[src/rtl/ro_buffer.sv]
// Reorder buffer: in-order retire of out-of-order CDB results, with register status table upkeep.
// Optional ROB_FLUSH_EN adds a flush input and a 31-cycle status-table sweep (SWEEP state).
module ro_buffer #(
  parameter int         DEPTH       = 16,
  parameter logic [5:0] INVALID_TAG = 6'b010000
) (
  input  logic        clk,
  input  logic        rst,
`ifdef ROB_FLUSH_EN
  input  logic        flush,
`endif
  input  logic        issue_valid,
  input  logic [4:0]  issue_dest,
  output logic        issue_ready,
  output logic [5:0]  issue_tag,
  input  logic        cdb_valid,
  input  logic [5:0]  cdb_tag,
  input  logic [31:0] cdb_value,
  output logic [4:0]  lookup_index,
  input  logic [5:0]  lookup_status,
  output logic        status_we,
  output logic [4:0]  status_index,
  output logic [5:0]  status_data,
  output logic        commit_valid,
  output logic [4:0]  commit_dest,
  output logic [31:0] commit_value,
  output logic [5:0]  commit_tag
);

  localparam int PW = $clog2(DEPTH);
  localparam int CW = PW + 1;

  logic [PW-1:0]    head_q, head_d, tail_q, tail_d;
  logic [CW-1:0]    count_q, count_d;
  logic [DEPTH-1:0] busy_q, busy_d, done_q, done_d;
  logic [4:0]       dest_q [DEPTH];
  logic [31:0]      val_q  [DEPTH];

  logic        commit_valid_q;
  logic [4:0]  commit_dest_q;
  logic [31:0] commit_value_q;
  logic [5:0]  commit_tag_q;

  logic          run, flush_run, sweeping;
  logic [4:0]    sweep_idx;
  logic          issue_fire, issue_wr, cdb_hit;
  logic [PW-1:0] cdb_idx;
  logic [4:0]    hd_dest;
  logic [5:0]    hd_tag;
  logic          retire_cand, same_dest, need_clear, retire, clear_wr;

`ifdef ROB_FLUSH_EN
  localparam logic [0:0] ST_RUN   = 1'b0;
  localparam logic [0:0] ST_SWEEP = 1'b1;

  logic [0:0] state_q, state_d;
  logic [4:0] sweep_idx_q, sweep_idx_d;

  assign run       = (state_q == ST_RUN);
  assign sweeping  = (state_q == ST_SWEEP);
  assign flush_run = run && flush;
  assign sweep_idx = sweep_idx_q;

  // A flush in either state (re)starts the sweep at register 1; r0 never holds a tag.
  always_comb begin
    state_d     = state_q;
    sweep_idx_d = sweep_idx_q;
    if (flush) begin
      state_d     = ST_SWEEP;
      sweep_idx_d = 5'd1;
    end else if (sweeping) begin
      if (sweep_idx_q == 5'd31) begin
        state_d = ST_RUN;
      end else begin
        sweep_idx_d = sweep_idx_q + 5'd1;
      end
    end
  end

  always_ff @(posedge clk) begin
    if (rst) begin
      state_q     <= ST_RUN;
      sweep_idx_q <= 5'd1;
    end else begin
      state_q     <= state_d;
      sweep_idx_q <= sweep_idx_d;
    end
  end
`else
  assign run       = 1'b1;
  assign sweeping  = 1'b0;
  assign flush_run = 1'b0;
  assign sweep_idx = 5'd0;
`endif

  assign issue_ready  = (count_q < CW'(DEPTH)) && run && !flush_run;
  assign issue_tag    = 6'(tail_q);
  assign issue_fire   = issue_valid && issue_ready;
  assign issue_wr     = issue_fire && (issue_dest != 5'd0);

  assign cdb_idx      = cdb_tag[PW-1:0];
  assign cdb_hit      = cdb_valid && run && (cdb_tag < 6'(DEPTH)) && busy_q[cdb_idx]
                        && !(issue_fire && (cdb_tag == issue_tag));

  assign hd_dest      = dest_q[head_q];
  assign hd_tag       = 6'(head_q);
  assign lookup_index = hd_dest;

  // A same-cycle issue to the head's dest already overwrites the status entry, so no clear is owed.
  assign retire_cand  = run && !flush_run && busy_q[head_q] && done_q[head_q];
  assign same_dest    = issue_fire && (issue_dest == hd_dest);
  assign need_clear   = (hd_dest != 5'd0) && (lookup_status == hd_tag) && !same_dest;
  assign retire       = retire_cand && !(need_clear && issue_wr);
  assign clear_wr     = retire && need_clear;

  always_comb begin
    busy_d = busy_q;
    done_d = done_q;
    if (cdb_hit) done_d[cdb_idx] = 1'b1;
    if (retire) begin
      busy_d[head_q] = 1'b0;
      done_d[head_q] = 1'b0;
    end
    if (issue_fire) begin
      busy_d[tail_q] = 1'b1;
      done_d[tail_q] = 1'b0;
    end
    if (flush_run) begin
      busy_d = '0;
      done_d = '0;
    end
  end

  always_comb begin
    head_d  = head_q;
    tail_d  = tail_q;
    count_d = count_q;
    if (retire) head_d = (head_q == PW'(DEPTH - 1)) ? '0 : head_q + 1'b1;
    if (issue_fire) tail_d = (tail_q == PW'(DEPTH - 1)) ? '0 : tail_q + 1'b1;
    unique case ({issue_fire, retire})
      2'b10:   count_d = count_q + 1'b1;
      2'b01:   count_d = count_q - 1'b1;
      default: count_d = count_q;
    endcase
    if (flush_run) begin
      head_d  = '0;
      tail_d  = '0;
      count_d = '0;
    end
  end

  // Single status write port: sweep, then issue, then retire clear.
  always_comb begin
    status_we    = 1'b0;
    status_index = 5'd0;
    status_data  = 6'd0;
    if (rst) begin
      status_we = 1'b0;
    end else if (sweeping) begin
      status_we    = 1'b1;
      status_index = sweep_idx;
      status_data  = INVALID_TAG;
    end else if (issue_wr) begin
      status_we    = 1'b1;
      status_index = issue_dest;
      status_data  = issue_tag;
    end else if (clear_wr) begin
      status_we    = 1'b1;
      status_index = hd_dest;
      status_data  = INVALID_TAG;
    end
  end

  always_ff @(posedge clk) begin
    if (rst) begin
      head_q         <= '0;
      tail_q         <= '0;
      count_q        <= '0;
      busy_q         <= '0;
      done_q         <= '0;
      commit_valid_q <= 1'b0;
      commit_dest_q  <= 5'd0;
      commit_value_q <= 32'd0;
      commit_tag_q   <= INVALID_TAG;
    end else begin
      head_q         <= head_d;
      tail_q         <= tail_d;
      count_q        <= count_d;
      busy_q         <= busy_d;
      done_q         <= done_d;
      commit_valid_q <= retire;
      if (retire) begin
        commit_dest_q  <= hd_dest;
        commit_value_q <= val_q[head_q];
        commit_tag_q   <= hd_tag;
      end
    end
  end

  always_ff @(posedge clk) begin
    if (cdb_hit) val_q[cdb_idx] <= cdb_value;
    if (issue_fire) dest_q[tail_q] <= issue_dest;
  end

  assign commit_valid = commit_valid_q;
  assign commit_dest  = commit_dest_q;
  assign commit_value = commit_value_q;
  assign commit_tag   = commit_tag_q;

endmodule

[config.mk]
export PLATFORM = asap7
export DESIGN_NAME = ro_buffer
export DESIGN_NICKNAME = d
export VERILOG_FILES = /design/src/rtl/ro_buffer.sv
export SDC_FILE = /design/constraint.sdc
export NUM_CORES = 1
export LEC_CHECK = 0
export BUFFER_PORTS_ARGS = -buffer_cell BUFx2_ASAP7_75t_R
export CAP_MARGIN = 30
export CORE_MARGIN = 2
export CORE_UTILIZATION = 27
export CORNER = WC
export CTS_BUF_LIST = BUFx4_ASAP7_75t_R BUFx8_ASAP7_75t_R
export DETAILED_ROUTE_END_ITERATION = 10
export SLEW_MARGIN = 10
export SYNTH_ARGS = -nofsm -noshare
export SYNTH_HDL_FRONTEND = slang
export SYNTH_SLANG_ARGS = --single-unit
[constraint.sdc]
# times in ps, capacitances in fF
create_clock -name clk -period 735 [get_ports clk]
set_clock_uncertainty 15 [all_clocks]
set_input_delay 147 -clock clk [delete_from_list [all_inputs] [get_ports clk]]
set_output_delay 147 -clock clk [all_outputs]
set_load 2 [all_outputs]
[asap7_excerpts/config.mk]
# From asap7/config.mk (excerpt)
# A value set with ?= is a default, which the design's own settings replace.
export DONT_USE_CELLS          = *x1p*_ASAP7* *xp*_ASAP7*
export DONT_USE_CELLS          += SDF* ICG*
export PLACE_DENSITY ?= 0.60
export MIN_ROUTING_LAYER       ?= M2
export MIN_CLK_ROUTING_LAYER   ?= M4
export MAX_ROUTING_LAYER       ?= M7
[asap7_excerpts/tech.lef]
# From asap7/lef/asap7_tech_1x_201209.lef (excerpt)
LAYER M1
  TYPE ROUTING ;
  DIRECTION VERTICAL ;
  PITCH 0.036 ;
  WIDTH 0.018 ;
END M1
LAYER M2
  TYPE ROUTING ;
  DIRECTION HORIZONTAL ;
  WIDTH 0.018 ;
  PITCH 0.045 0.036 ;
END M2
LAYER M3
  TYPE ROUTING ;
  DIRECTION VERTICAL ;
  PITCH 0.036 ;
  WIDTH 0.018 ;
END M3
LAYER M4
  TYPE ROUTING ;
  DIRECTION HORIZONTAL ;
  PITCH 0.048 ;
  WIDTH 0.024 ;
END M4
LAYER M5
  TYPE ROUTING ;
  DIRECTION VERTICAL ;
  PITCH 0.048 ;
  WIDTH 0.024 ;
END M5
LAYER M6
  TYPE ROUTING ;
  DIRECTION HORIZONTAL ;
  PITCH 0.064 ;
  WIDTH 0.032 ;
END M6
LAYER M7
  TYPE ROUTING ;
  DIRECTION VERTICAL ;
  PITCH 0.064 ;
  WIDTH 0.032 ;
  TYPE ROUTING ;
  DIRECTION VERTICAL ;
END M7
# From asap7/lef/asap7sc7p5t_28_R_1x_220121a.lef (excerpt)
SITE asap7sc7p5t
  CLASS CORE ;
  SIZE 0.054 BY 0.270 ;
END asap7sc7p5t
[asap7_excerpts/setRC.tcl]
# From asap7/setRC.tcl (excerpt)
# kohm/um and fF/um, for estimates until the routed wires are extracted.
set_layer_rc -layer M2 -resistance 4.62311E-02 -capacitance 1.84542E-01
set_layer_rc -layer M3 -resistance 3.63251E-02 -capacitance 1.53955E-01
set_layer_rc -layer M4 -resistance 2.03083E-02 -capacitance 1.89434E-01
set_layer_rc -layer M5 -resistance 1.93005E-02 -capacitance 1.71593E-01
set_layer_rc -layer M6 -resistance 1.18619E-02 -capacitance 1.76146E-01
set_layer_rc -layer M7 -resistance 1.25311E-02 -capacitance 1.47030E-01
set_wire_rc -signal -resistance 3.23151E-02 -capacitance 1.73323E-01
set_wire_rc -clock -resistance 5.13971E-02 -capacitance 1.44549E-01
[asap7_excerpts/cells.lib]
/* Parts of the Liberty data used for synthesis and timing (excerpt, values as in the source). It
   holds, for a selection of cell families, the type with the most instances after synthesis of the
   first run. It also covers part of the worst setup path after synthesis of the first run. Delay
   tables are given for some arcs of that path, cut to the rows and columns near its slews and
   loads. Of an arc's conditions, only those that set its delay on the path are kept. Further tables
   are examples, with their first few index points only. Units and nominal conditions, the same in
   each file, are given once. Everything else is left out. */
/* asap7/lib/NLDM/asap7sc7p5t_AO_RVT_SS_nldm_211120.lib.gz */
library (asap7sc7p5t_AO_RVT_SS_nldm_211120) {
  delay_model : table_lookup;
  capacitive_load_unit (1,ff);
  leakage_power_unit : "1pW";
  time_unit : "1ps";
  voltage_unit : "1V";
  nom_temperature : 100;
  nom_voltage : 0.63;
  operating_conditions (PVT_0P63V_100C) {
    process : 1;
    temperature : 100;
    voltage : 0.63;
  }
  lu_table_template (delay_template_7x7_x1) {
    variable_1 : input_net_transition;
    variable_2 : total_output_net_capacitance;
  }
  cell (AO21x1_ASAP7_75t_R) {
    area : 0.08748;
    pin (Y) {
      direction : output;
      function : "(A1 * A2) + (B)";
      timing () {
        related_pin : "B";
        timing_sense : positive_unate;
        timing_type : combinational;
        when : "(!A1 * A2)";
        cell_fall (delay_template_7x7_x1) {
          index_1 ("5, 10, 20");
          index_2 ("0.72, 1.44");
          values ( \
            "31.2939, 35.9284", \
            "32.5565, 37.1781", \
            "34.9007, 39.5338" \
          );
        }
      }
    }
    pin (A1) {
      direction : input;
      capacitance : 0.514506;
    }
    pin (A2) {
      direction : input;
      capacitance : 0.528252;
    }
    pin (B) {
      direction : input;
      capacitance : 0.529141;
    }
  }
}
/* asap7/lib/NLDM/asap7sc7p5t_INVBUF_RVT_SS_nldm_220122.lib.gz */
library (asap7sc7p5t_INVBUF_RVT_SS_nldm_211120) {
  lu_table_template (delay_template_7x7_x1) {
    variable_1 : input_net_transition;
    variable_2 : total_output_net_capacitance;
  }
  cell (BUFx2_ASAP7_75t_R) {
    area : 0.0729;
    pin (Y) {
      direction : output;
      function : "A";
      timing () {
        related_pin : "A";
        timing_sense : positive_unate;
        timing_type : combinational;
        cell_rise (delay_template_7x7_x1) {
          index_1 ("80, 160");
          index_2 ("2.88, 5.76");
          values ( \
            "52.3365, 62.1418", \
            "66.7068, 76.5867" \
          );
        }
      }
    }
    pin (A) {
      direction : input;
      capacitance : 0.5065;
    }
  }
  cell (INVx1_ASAP7_75t_R) {
    area : 0.04374;
    pin (Y) {
      direction : output;
      function : "!A";
      timing () {
        related_pin : "A";
        timing_sense : negative_unate;
        timing_type : combinational;
        cell_rise (delay_template_7x7_x1) {
          index_1 ("40, 80");
          index_2 ("1.44, 2.88, 5.76");
          values ( \
            "26.8262, 36.9058, 55.3468", \
            "36.0015, 49.924, 70.5385" \
          );
        }
      }
    }
    pin (A) {
      direction : input;
      capacitance : 0.578766;
    }
  }
}
/* asap7/lib/NLDM/asap7sc7p5t_OA_RVT_SS_nldm_211120.lib.gz */
library (asap7sc7p5t_OA_RVT_SS_nldm_211120) {
  lu_table_template (delay_template_7x7_x1) {
    variable_1 : input_net_transition;
    variable_2 : total_output_net_capacitance;
  }
  cell (OA21x2_ASAP7_75t_R) {
    area : 0.10206;
    leakage_power () {
      value : 2495.68;
    }
    pin (Y) {
      direction : output;
      function : "(A1 * B) + (A2 * B)";
    }
    pin (A1) {
      direction : input;
      capacitance : 0.513005;
    }
    pin (A2) {
      direction : input;
      capacitance : 0.542924;
    }
    pin (B) {
      direction : input;
      capacitance : 0.531608;
    }
  }
  cell (OAI21x1_ASAP7_75t_R) {
    area : 0.11664;
    pin (Y) {
      direction : output;
      function : "(!A1 * !A2) + (!B)";
      timing () {
        related_pin : "B";
        timing_sense : negative_unate;
        timing_type : combinational;
        when : "(!A1 * A2)";
        cell_fall (delay_template_7x7_x1) {
          index_1 ("20, 40, 80");
          index_2 ("1.44, 2.88");
          values ( \
            "19.6217, 26.0018", \
            "25.5968, 32.918", \
            "33.9448, 43.7124" \
          );
        }
      }
    }
    pin (A1) {
      direction : input;
      capacitance : 1.02824;
    }
    pin (A2) {
      direction : input;
      capacitance : 0.874367;
    }
    pin (B) {
      direction : input;
      capacitance : 1.16756;
    }
  }
}
/* asap7/lib/NLDM/asap7sc7p5t_SEQ_RVT_SS_nldm_220123.lib */
library (asap7sc7p5t_SEQ_RVT_SS_nldm_220123) {
  power_lut_template (passive_power_template_7x1) {
    variable_1 : input_transition_time;
  }
  cell (DFFHQNx1_ASAP7_75t_R) {
    area : 0.2916;
    leakage_power () {
      value : 3148.24;
    }
    pin (QN) {
      direction : output;
      function : "IQN";
    }
    pin (CLK) {
      direction : input;
      capacitance : 0.446638;
      internal_power () {
        when : "(!D * !QN)";
        fall_power (passive_power_template_7x1) {
          index_1 ("5, 10");
          values ( \
            "0.451302, 0.449199" \
          );
        }
      }
    }
    pin (D) {
      direction : input;
      capacitance : 0.524726;
    }
    ff (IQN,IQNN) {
      clocked_on : "CLK";
      next_state : "!D";
    }
  }
}
/* asap7/lib/NLDM/asap7sc7p5t_SIMPLE_RVT_SS_nldm_211120.lib.gz */
library (asap7sc7p5t_SIMPLE_RVT_SS_nldm_211120) {
  lu_table_template (delay_template_7x7_x1) {
    variable_1 : input_net_transition;
    variable_2 : total_output_net_capacitance;
  }
  cell (AND3x1_ASAP7_75t_R) {
    area : 0.08748;
    pin (Y) {
      direction : output;
      function : "(A * B * C)";
      timing () {
        related_pin : "C";
        timing_sense : positive_unate;
        timing_type : combinational;
        cell_fall (delay_template_7x7_x1) {
          index_1 ("20, 40");
          index_2 ("0.72, 1.44");
          values ( \
            "27.5578, 31.6213", \
            "34.0864, 38.1808" \
          );
        }
      }
    }
    pin (A) {
      direction : input;
      capacitance : 0.548668;
    }
    pin (B) {
      direction : input;
      capacitance : 0.511133;
    }
    pin (C) {
      direction : input;
      capacitance : 0.510343;
    }
  }
  cell (NAND2x1_ASAP7_75t_R) {
    area : 0.08748;
    leakage_power () {
      value : 1019.9;
    }
    pin (Y) {
      direction : output;
      function : "(!A) + (!B)";
    }
    pin (A) {
      direction : input;
      capacitance : 0.924899;
    }
    pin (B) {
      direction : input;
      capacitance : 0.924444;
    }
  }
  cell (OR5x1_ASAP7_75t_R) {
    area : 0.11664;
    pin (Y) {
      direction : output;
      function : "(A) + (B) + (C) + (D) + (E)";
      timing () {
        related_pin : "E";
        timing_sense : positive_unate;
        timing_type : combinational;
        cell_fall (delay_template_7x7_x1) {
          index_1 ("10, 20");
          index_2 ("0.72, 1.44");
          values ( \
            "71.802, 78.8959", \
            "73.7134, 80.7947" \
          );
        }
      }
    }
    pin (A) {
      direction : input;
      capacitance : 0.483058;
    }
    pin (B) {
      direction : input;
      capacitance : 0.434739;
    }
    pin (C) {
      direction : input;
      capacitance : 0.433194;
    }
    pin (D) {
      direction : input;
      capacitance : 0.434474;
    }
    pin (E) {
      direction : input;
      capacitance : 0.47167;
    }
  }
}
The excerpt's cells in the synthesized netlist of the first run
Cells by type
  NAND2x1: number 728, area of all instances 63.685 um^2
  DFFHQNx1: number 684, area of all instances 199.454 um^2
  OA21x2: number 458, area of all instances 46.743 um^2
  INVx1: number 374, area of all instances 16.359 um^2
  BUFx2: number 317, area of all instances 23.109 um^2
  AO21x1: number 225, area of all instances 19.683 um^2
  AND3x1: number 105, area of all instances 9.185 um^2
  OAI21x1: number 4, area of all instances 0.467 um^2
  OR5x1: number 1, area of all instances 0.117 um^2
  types not in the excerpt (28): number 921, area of all instances 99.844 um^2
  total: number 3817, area of all instances 478.647 um^2

Worst setup path after synthesis of the first run, arc by arc
OpenSTA, ideal clock, no wires.
Start of the path
  kind: register to register
  launch clock arrival: 0.0 ps
Arcs
  DFFHQNx1: timing arc CLK -> QN, transitions rise -> fall, input slew 0.0 ps, load capacitance 2.90 fF, arc delay 88.7 ps, arrival at the output 88.7 ps
  INVx1: timing arc A -> Y, transitions fall -> rise, input slew 55.2 ps, load capacitance 5.15 fF, arc delay 57.0 ps, arrival at the output 145.7 ps
  BUFx2: timing arc A -> Y, transitions rise -> rise, input slew 82.4 ps, load capacitance 5.20 fF, arc delay 60.7 ps, arrival at the output 206.4 ps
  AO21x1: timing arc A1 -> Y, transitions rise -> rise, input slew 44.0 ps, load capacitance 0.50 fF, arc delay 31.6 ps, arrival at the output 238.0 ps
  OR3x1: timing arc C -> Y, transitions rise -> rise, input slew 15.4 ps, load capacitance 0.51 fF, arc delay 22.8 ps, arrival at the output 260.8 ps
  AO21x1: timing arc A1 -> Y, transitions rise -> rise, input slew 14.6 ps, load capacitance 0.53 fF, arc delay 25.5 ps, arrival at the output 286.3 ps
  AO21x1: timing arc A2 -> Y, transitions rise -> rise, input slew 14.7 ps, load capacitance 1.70 fF, arc delay 34.4 ps, arrival at the output 320.8 ps
  OAI21x1: timing arc B -> Y, transitions rise -> fall, input slew 30.6 ps, load capacitance 2.39 fF, arc delay 27.3 ps, arrival at the output 348.1 ps
  BUFx2: timing arc A -> Y, transitions fall -> fall, input slew 36.2 ps, load capacitance 4.74 fF, arc delay 48.4 ps, arrival at the output 396.5 ps
  BUFx2: timing arc A -> Y, transitions fall -> fall, input slew 30.9 ps, load capacitance 6.81 fF, arc delay 52.0 ps, arrival at the output 448.5 ps
  AND2x2: timing arc B -> Y, transitions fall -> fall, input slew 40.7 ps, load capacitance 1.40 fF, arc delay 41.0 ps, arrival at the output 489.4 ps
  FAx1: timing arc CI -> CON, transitions fall -> rise, input slew 16.2 ps, load capacitance 3.41 fF, arc delay 66.0 ps, arrival at the output 555.4 ps
  NOR2x1: timing arc B -> Y, transitions rise -> fall, input slew 127.2 ps, load capacitance 1.01 fF, arc delay 37.8 ps, arrival at the output 593.2 ps
  AND3x1: timing arc C -> Y, transitions fall -> fall, input slew 38.6 ps, load capacitance 0.53 fF, arc delay 32.6 ps, arrival at the output 625.7 ps
  AO21x1: timing arc B -> Y, transitions fall -> fall, input slew 11.9 ps, load capacitance 0.47 fF, arc delay 31.4 ps, arrival at the output 657.1 ps
  OR5x1: timing arc E -> Y, transitions fall -> fall, input slew 13.2 ps, load capacitance 0.52 fF, arc delay 70.4 ps, arrival at the output 727.6 ps
End of the path
  arrival time: 727.6 ps
  data required time: 709.1 ps
  path slack: -18.4 ps

==> metrics.yaml, run 1 <==
synthesis:
  synth.top_cell.area_share_pct: 41.67
  syn_area_um2: 478.6
  synthAdderAreaFrac_pct: 0.04265
  synth_compound_area_share_pct: 24.51
  avgSynthCellArea_um2: 0.1254
  yosys_warnings: 1
  synth-simple-area-share_pct: 24.16
  ys_types: 37
  syn_inst: 3817
  synth_xor_area_share_pct: 0.5361
  synth.top_cells.by_area: "DFFHQNx1, NAND2x1, OA21x2, OA211x2, BUFx2"
  ys_seq_area_share_pct: 41.67
  ys_seq_elements: 684
  yosysTopAreaCell: "DFFHQNx1"
  synth_comb_area_leader: "compound AO/OA/AOI/OAI gates"
clock_tree:
  worstSkewPairLatency_ps: 140
  cts_tree: "built"
  htreeDepth: 3
  clock_sinks: 684
  cts_buffers: 85
  root_buffer: "BUFx8"
  clockBufferDepth: 3
  clkTransAtPathRegs_ps: 23
floorplan:
  die_area_um2: 2126
  initial_utilization_pct: 27.22
  die_y_um: 46.10
  die_w_um: 46.10
  rows: 155
  core-area_um2: 1758
  ioPinCount: 121
placement:
  dpl.hpwl_um: 7171
  detailedPlace.worstSlack_ps: 3.949
  portBuffers: 116
  gp_congestion: 0.5444
timing:
  worst_slew_pin_slew_ps: 276.8
  tns_ps: -1196
  finalSetupViolations: 47
  rsz0062_at_grt: "true"
  fmax_ghz: 1.154
  fin_ws_ps: -131.5
  slew_violations: 0
  finalWorstPathRequiredPeriod_ps: 866.5
  maxSlewHeadroom_pct: 13.50
  finalCritPeriodShare_pct: 117.9
  hold_viol: 0
  hold-worst-slack_ps: 62.29
drt:
  vias: 33290
  wl_m3_um: 5410
  drtIter0Drc: 664
  wl_m2_um: 4954
  ant_nets: 0
  wl_m4_um: 995
  dr.pass1.iters: 4
  vias_per_cell: 7.748
  drc: 0
  post_drt_wl_per_cell_um: 2.710
  postRouteWirelength_um: 11640
finish:
  fillers: 7695
  postLayoutCoreUtil_pct: 29.29
  drive_above_1_share_pct: 34.26
  syn_to_final_growth_pct: 7.585
  n_antenna_cell: 0
  fin_nets: 3893
status:
  violations: "setup timing"
  status: "complete, but fails checks"
worst_setup_path:
  cp-start-kind: "flip-flop"
  worstPathArrival_ps: 705
  critPathCaptureType: "output port"
  crit_fanout: 13
  crit_required_ps: 573
  path_class: "reg -> out"
run:
  cap_violations: 0
power_and_ir_drop:
  peakVddDrop_v: 0.001291
  p_leak_nw: 7049
  p_per_area_nw_per_um2: 4089
global_routing:
  grt_pass1_vias: 28610
  grt_overflow_total: 0
  grt_max_degree: 92
  grt_pass1_wl_um: 16890
  grt_usage_pct: 6.291
worst_hold_path:
  hold_path.class: "in -> reg"
==> kinds of logic after synthesis <==
| logic type | after synthesis |
|---|---|
| compound gates | 1088 |
| xor+xnor | 16 |
| fa+ha+maj | 1 |
| buf+inv | 719 |
| flops | 684 |
| other cells | 1 |
| simple gates | 1308 |
==> worst paths after layout <==
check	cells past startpoint	end	start	slack, ps
worst max-delay path	10	status_index[1]	flip-flop	-132
worst min-delay path	2	val_q[9][31]	cdb_value[31]	62
worst max register to register	15	commit_dest[1]	flip-flop	-17
worst min register to register	1	done_q[2]	done_q[2]	76
==> worst max-delay path, stage by stage, from the launching register on <==
cell and delay (ps):
DFFHQNx3 118, BUFx12f 44, BUFx12f 30, OA211x2 49
OA33x2 65, AND2x4 33, OR4x1 62, OR2x2 40
AND5x2 50, AO22x2 47, BUFx6f 28
==> area by class of cell <==
type / count / area [um2] / area share (%)
well taps: 388 / 11.31 / 2.197
clock buffers: 141 / 22.26 / 4.323
inverters: 374 / 16.52 / 3.208
repair buffers: 275 / 27.41 / 5.323
flip-flops and latches: 684 / 199.6 / 38.76
clock inverters: 15 / 1.079 / 0.2095
tie cells: 4 / 0.1750 / 0.03398
multi-input cells: 2415 / 236.6 / 45.95
==> timing repair <==
item | CTS | global route
setup endpoints to repair | 8 | 51
hold buffers | 0 | 0
setup buffers | 5 | 16
cloned | 4 | 7
pin swaps | 7 | 9
gates resized for setup | 29 | 53
==> state kept, by name (all words and copies together) (netlist names), named ones only <==
register and cells:
tail_q 4, commit_valid 1, commit_tag 5, commit_dest 5
val_q 512, busy_q 16, dest_q 80, done_q 16
commit_value 32, count_q 5, head_q 4
==> cell usage after synthesis, drive strengths merged <==
cell / n
NOR2: 169
OAI21: 4
AOI22: 5
XNOR2: 8
AOI211: 35
AOI221: 11
TIELO: 1
XOR2: 8
OR4: 16
AOI21: 20
BUF: 345
INV: 374
OR3: 167
AND3: 105
NAND3: 1
OA33: 6
DFFHQN: 684
NAND2: 729
AO22: 10
NOR3: 1
OA211: 307
OA21: 458
AND5: 10
AND2: 90
OR5: 1
AND4: 12
AO21: 226
AO221: 6
OR2: 7
FA: 1
==> stage by stage <==
step / instances / power (mW) / instance area, um2
2_1_floorplan: 3820 / 1.324 / 478.8
3_3_place_gp: 4106 / 1.354 / 484.7
3_5_place_dp: 4106 / 1.355 / 484.7
4_1_cts: 4271 / 2.112 / 510.2
5_1_grt: 4296 / 2.164 / 515.0
6_report: 4296 / 2.106 / 515.0
==> report_power, final <==
part	internal, mW	switching [mW]
combinational	0.160	0.103
clock	0.454	0.319
sequential	1.00	0.0577
total	1.62	0.479
==> cells in the final DEF (no fill, tap or decap), drive strengths merged <==
cell and instances:
XNOR2 8, NOR2 169, AOI22 5, BUF 416, OR4 16, OA21 458, AO221 6, OA211 307
OR3 167, AOI221 11, NOR3 1, OA33 6, AOI21 20, AND4 12, AO22 10, OAI21 4
AND3 105, XOR2 8, INV 389, OR2 7, DFFHQN 684, NAND2 729, OR5 1, TIELO 4
FA 1, AND2 92, AOI211 35, AND5 10, AO21 226, NAND3 1
==> per-layer routing <==
layer / global-route usage, % / vias up
M7: 0 / -
M6: 0 / 0
M5: 1.373 / 2
M4: 1.379 / 193
M3: 12.31 / 1549
M2: 15.55 / 18840
M1: - / 12700
Power figures use the tool's default switching activity.
==> run 2: changes to the inputs <==
clock period = 989 ps   (was 735 ps; I/O delays follow)
==> metrics.yaml, run 2 (synthesis gave the netlist of run 1 again) <==
global_routing:
  grt_overflow_total: 0
  grt_pass1_vias: 27930
  grt_usage_pct: 6.157
  grt_use_m2_pct: 15.05
  grtUsagem3_pct: 11.90
  grt_pass1_wl_um: 16550
  grtUsagem4_pct: 1.677
  grt_max_degree: 96
  grt_busiest_layer: "M2"
floorplan:
  die_area_um2: 2126
  die_y_um: 46.10
  rows: 155
  die_w_um: 46.10
  core-area_um2: 1758
  ioPinCount: 121
  initial_utilization_pct: 27.22
timing:
  tns_ps: 0
  rsz0062_at_grt: "false"
  fmax_ghz: 1.058
  finalSetupViolations: 0
  finalWorstPathRequiredPeriod_ps: 944.9
  slew_violations: 0
  hold-worst-slack_ps: 73.98
  maxSlewHeadroom_pct: 19.33
  worst_slew_pin_slew_ps: 258.1
  fin_ws_ps: 44.06
  hold_viol: 0
  finalCritPeriodShare_pct: 95.54
worst_setup_path:
  path_cells: "BUFx6f, AND2x2, AO21x1, AO22x1, OR3x1, NAND2x2, OR2x2, AND5x1, AO22x1, BUFx2"
  crit_fanout: 30
  cp-start-kind: "flip-flop"
  cp_common_cell: "AO22x1"
  cp_slowest_cell: "DFFHQNx3"
  r2r_slack_ps: 183
  path_delay_family: "simple AND/OR/NAND/NOR gates"
  r2r_cells: 11
  path_class: "reg -> out"
  crit_required_ps: 776
  reg2reg_to: "head_q[3]"
  regToRegStartpoint: "head_q[1]"
  critPathCaptureType: "output port"
  cpPeakStageDelay_ps: 126
  worstPathArrival_ps: 732
  worst-path-buf-inv: 2
finish:
  layout.area.seq_um2: 199.6
  drive_above_1_share_pct: 32.31
  fin_cells: 4198
  finalInstanceArea_um2: 500.9
  largest_register_ffs: 512
  fillers: 7658
  fin_nets: 3805
  syn_to_final_growth_pct: 4.645
  postLayoutCoreUtil_pct: 28.49
  mostFrequentLayoutCells: "NAND2x1, DFFHQNx1, OA21x2, INVx1, OA211x2"
  n_antenna_cell: 0
  largest-register: "val_q"
  multi_input_area_um2: 235.7
  final_common_cell: "NAND2x1"
drt:
  dr.pass1.iters: 5
  drc: 0
  vias: 32400
  drtIter0Drc: 536
  vias_per_cell: 7.717
  post_drt_wl_per_cell_um: 2.683
  ant_nets: 0
  postRouteWirelength_um: 11260
power_and_ir_drop:
  p_leak_nw: 6590
  power_mw: 1.550
  p_per_area_nw_per_um2: 3094
  peakVddDrop_v: 0.001080
placement:
  detailedPlace.worstSlack_ps: 122.2
  dpl.hpwl_um: 6908
  portBuffers: 116
  placed_cells_incl_taps: 4046
  dpl_cell_area_um2: 478.0
  gp_congestion: 0.5544
run:
  cap_violations: 0
status:
  status: "completed"
clock_tree:
  cts_buffers: 88
  worstSkewPairLatency_ps: 140
  clkTransAtPathRegs_ps: 22
  root_buffer: "BUFx8"
  cts_tree: "built"
  htreeDepth: 3
  clockBufferDepth: 3
  clock_sinks: 684
worst_hold_path:
  min_path_cells: 1
  hold_end: "done_q[2]"
  hold_path.class: "reg -> reg"
  hold_start: "done_q[2]"
==> run 2: cell count changes in the layout (fill, tap and decap cells not counted), sizes merged <==
cell,previous run,this run
AND2,92,90
BUF,416,322
INV,389,387
==> run 2: how the worst max path moves through the flow <==
| stage | slack [ps] | start | endpoint | cells past startpoint |
|---|---|---|---|---|
| after detailed placement | 122 | cdb_tag[1] | val_q[5][1] | 9 |
| after global placement | 133 | cdb_tag[0] | val_q[15][2] | 10 |
| after floorplan | 211 | flip-flop | status_index[0] | 11 |
| final | 44 | flip-flop | status_index[2] | 10 |
| after global routing | 7 | flip-flop | status_index[1] | 10 |
| after CTS | 20 | head_q[1] | status_index[2] | 10 |
==> run 2: final cells by class <==
class	instances	area share, %
clock buffer	136	4.314
clock inverter	13	0.1863
inverter	374	3.289
multi-input combinational	2413	47.06
sequential	684	39.85
tap	388	2.259
tie	4	0.03493
timing repair buffer	186	3.007
==> run 2: report_power, final <==
part	internal (mW)	total [mW]	switching, mW
registers	0.747	0.792	0.0432
logic	0.116	0.196	0.0757
clock network	0.328	0.562	0.234
total	1.19	1.55	0.353
==> run 2: layer usage <==
metal / vias up / part of all wire [%] / wire length, um
M5: 0 / 2.7 / 307
M6: 0 / 0 / 0
M3: 1487 / 46 / 5159
M7: - / 0 / 0
M2: 18210 / 43 / 4790
M1: 12510 / - / -
M4: 196 / 8.9 / 1007
==> run 2: what timing repair did <==
item | in CTS | in global routing
setup endpoints to repair | 6 | 6
hold buffers | 0 | 0
setup buffers | 2 | 1
gates resized for setup | 0 | 4
==> run 3: changes to the inputs <==
CELL_PAD_IN_SITES_DETAIL_PLACEMENT = 1   (was default)
CELL_PAD_IN_SITES_GLOBAL_PLACEMENT = 1   (was default)
PLACE_DENSITY_LB_ADDON = 0.1   (was default)
SETUP_SLACK_MARGIN = 5.0   (was default)
==> metrics.yaml, run 3 (synthesis gave the netlist of run 1 again) <==
placement:
  placed_cells_incl_taps: 4060
  gp_congestion: 0.5362
  dpl.hpwl_um: 8212
  detailedPlace.worstSlack_ps: 116.2
  portBuffers: 116
clock_tree:
  clock_sinks: 684
  cts_tree: "built"
  clockBufferDepth: 3
  cts_hold_buf: 0
  clkTransAtPathRegs_ps: 21
  root_buffer: "BUFx8"
  cts_buffers: 96
  htreeDepth: 3
  worstSkewPairLatency_ps: 146
finish:
  n_antenna_cell: 0
  fin_nets: 3838
  multi_input_area_um2: 235.9
  syn_to_final_growth_pct: 6.107
  layout.area.seq_um2: 199.6
  final_common_cell: "NAND2x1"
  largest_register_ffs: 512
  mostFrequentLayoutCells: "NAND2x1, DFFHQNx1, OA21x2, INVx1, OA211x2"
  drive_above_1_share_pct: 33.24
  largest-register: "val_q"
  fin_cells: 4248
  fillers: 9236
drt:
  postRouteWirelength_um: 13560
  ant_nets: 0
  vias: 32370
  drc: 0
  vias_per_cell: 7.619
  dr.pass1.iters: 4
  drtIter0Drc: 634
  post_drt_wl_per_cell_um: 3.192
floorplan:
  die_w_um: 46.10
  die_y_um: 46.10
  rows: 155
  ioPinCount: 121
  initial_utilization_pct: 27.22
  die_area_um2: 2126
  core-area_um2: 1758
worst_setup_path:
  regToRegStartpoint: "head_q[1]"
  r2r_cells: 13
  r2r_slack_ps: 134
  reg2reg_to: "count_q[2]"
  critPathCaptureType: "output port"
  cp-start-kind: "flip-flop"
  worstPathArrival_ps: 734
  path_class: "reg -> out"
  crit_required_ps: 776
  crit_fanout: 16
global_routing:
  grt_max_degree: 89
  grt_pass1_vias: 29560
  grt_overflow_total: 0
  grt_pass1_wl_um: 19320
  grt_usage_pct: 7.484
timing:
  fmax_ghz: 1.056
  tns_ps: 0
  fin_ws_ps: 41.79
  slew_violations: 0
  finalCritPeriodShare_pct: 95.77
  worst_slew_pin_slew_ps: 262.6
  finalWorstPathRequiredPeriod_ps: 947.2
  maxSlewHeadroom_pct: 17.95
  finalSetupViolations: 0
  hold_viol: 0
  rsz0062_at_grt: "false"
worst_hold_path:
  hold_end: "done_q[3]"
  min_path_cells: 1
  hold_start: "done_q[3]"
  hold_path.class: "reg -> reg"
run:
  cap_violations: 0
power_and_ir_drop:
  p_leak_nw: 6757
  p_per_area_nw_per_um2: 3188
  power_mw: 1.619
  peakVddDrop_v: 0.0009459
status:
  status: "completed"
-- run 3: cell count changes in the layout (fill, tap and decap cells not counted), moves of 2 or more --
| cell | before | now |
|---|---|---|
| BUFx3 | 14 | 20 |
| INVx2 | 6 | 3 |
| BUFx8 | 106 | 114 |
| BUFx4 | 31 | 52 |
| BUFx6f | 9 | 20 |
| INVx3 | 6 | 2 |
| BUFx2 | 148 | 151 |
| INVx6 | 0 | 4 |
| DFFHQNx2 | 2 | 0 |
| BUFx12f | 0 | 2 |
-- run 3: per-stage QoR --
step	hold slack (ps)	cell area, um2	utilization [%]
after floorplan	68.16	478.8	-
final	77.12	507.9	28.89
after detailed placement	75.69	479.7	27.29
after CTS	76.44	505.9	28.77
after global routing	81.19	507.9	28.89
after global placement	75.02	479.7	27.29
-- run 3: routing by layer --
layer / vias up / track usage (%) / wire length, um
M3: 904 / 14.02 / 5983
M4: 206 / 1.668 / 646
M2: 18660 / 19.47 / 6608
M5: 0 / 1.378 / 322
M1: 12590 / - / -
M6: 0 / 0 / 0
M7: - / 0 / 0
-- run 3: power breakdown --
| part | total, mW | internal [mW] | switching (mW) |
|---|---|---|---|
| combinational | 0.198 | 0.117 | 0.0769 |
| sequential | 0.792 | 0.747 | 0.0429 |
| clock | 0.629 | 0.378 | 0.251 |
-- run 3: area by class of cell --
class	instances	share of cell area (%)
multi-input combinational	2413	46.45
sequential	684	39.30
clock buffer	165	4.952
timing repair buffer	211	3.617
inverter	374	3.250
tap	388	2.228
clock inverter	9	0.1694
tie	4	0.03445
-- run 3: how the worst max path moves through the flow --
stage                      endpoint  slack, ps  cells past startpoint
floorplan           status_index[0]        211                     11
global placement         done_q[14]        123                     11
detailed placement       done_q[14]        116                     11
CTS                 status_index[2]          6                     10
global route        status_index[4]          7                     10
finish              status_index[4]         42                     10
-- run 3: worst max-delay path, cell delays in order (launching register included) --
cell and delay (ps):
DFFHQNx3 128, BUFx6f 42, BUFx12f 30, OA211x2 50, OA33x2 71, AND2x4 39, OR4x1 61, OR2x2 39
AND5x2 47, AO22x1 43, BUFx2 35
-- run 3: timing repair --
action | 4_1_cts | 5_1_grt
pin swaps | 0 | 5
setup buffers | 1 | 11
endpoints found under the hold margin | 0 | 0
cloned | 0 | 2
resized for setup | 4 | 21
endpoints found under the setup margin | 7 | 6
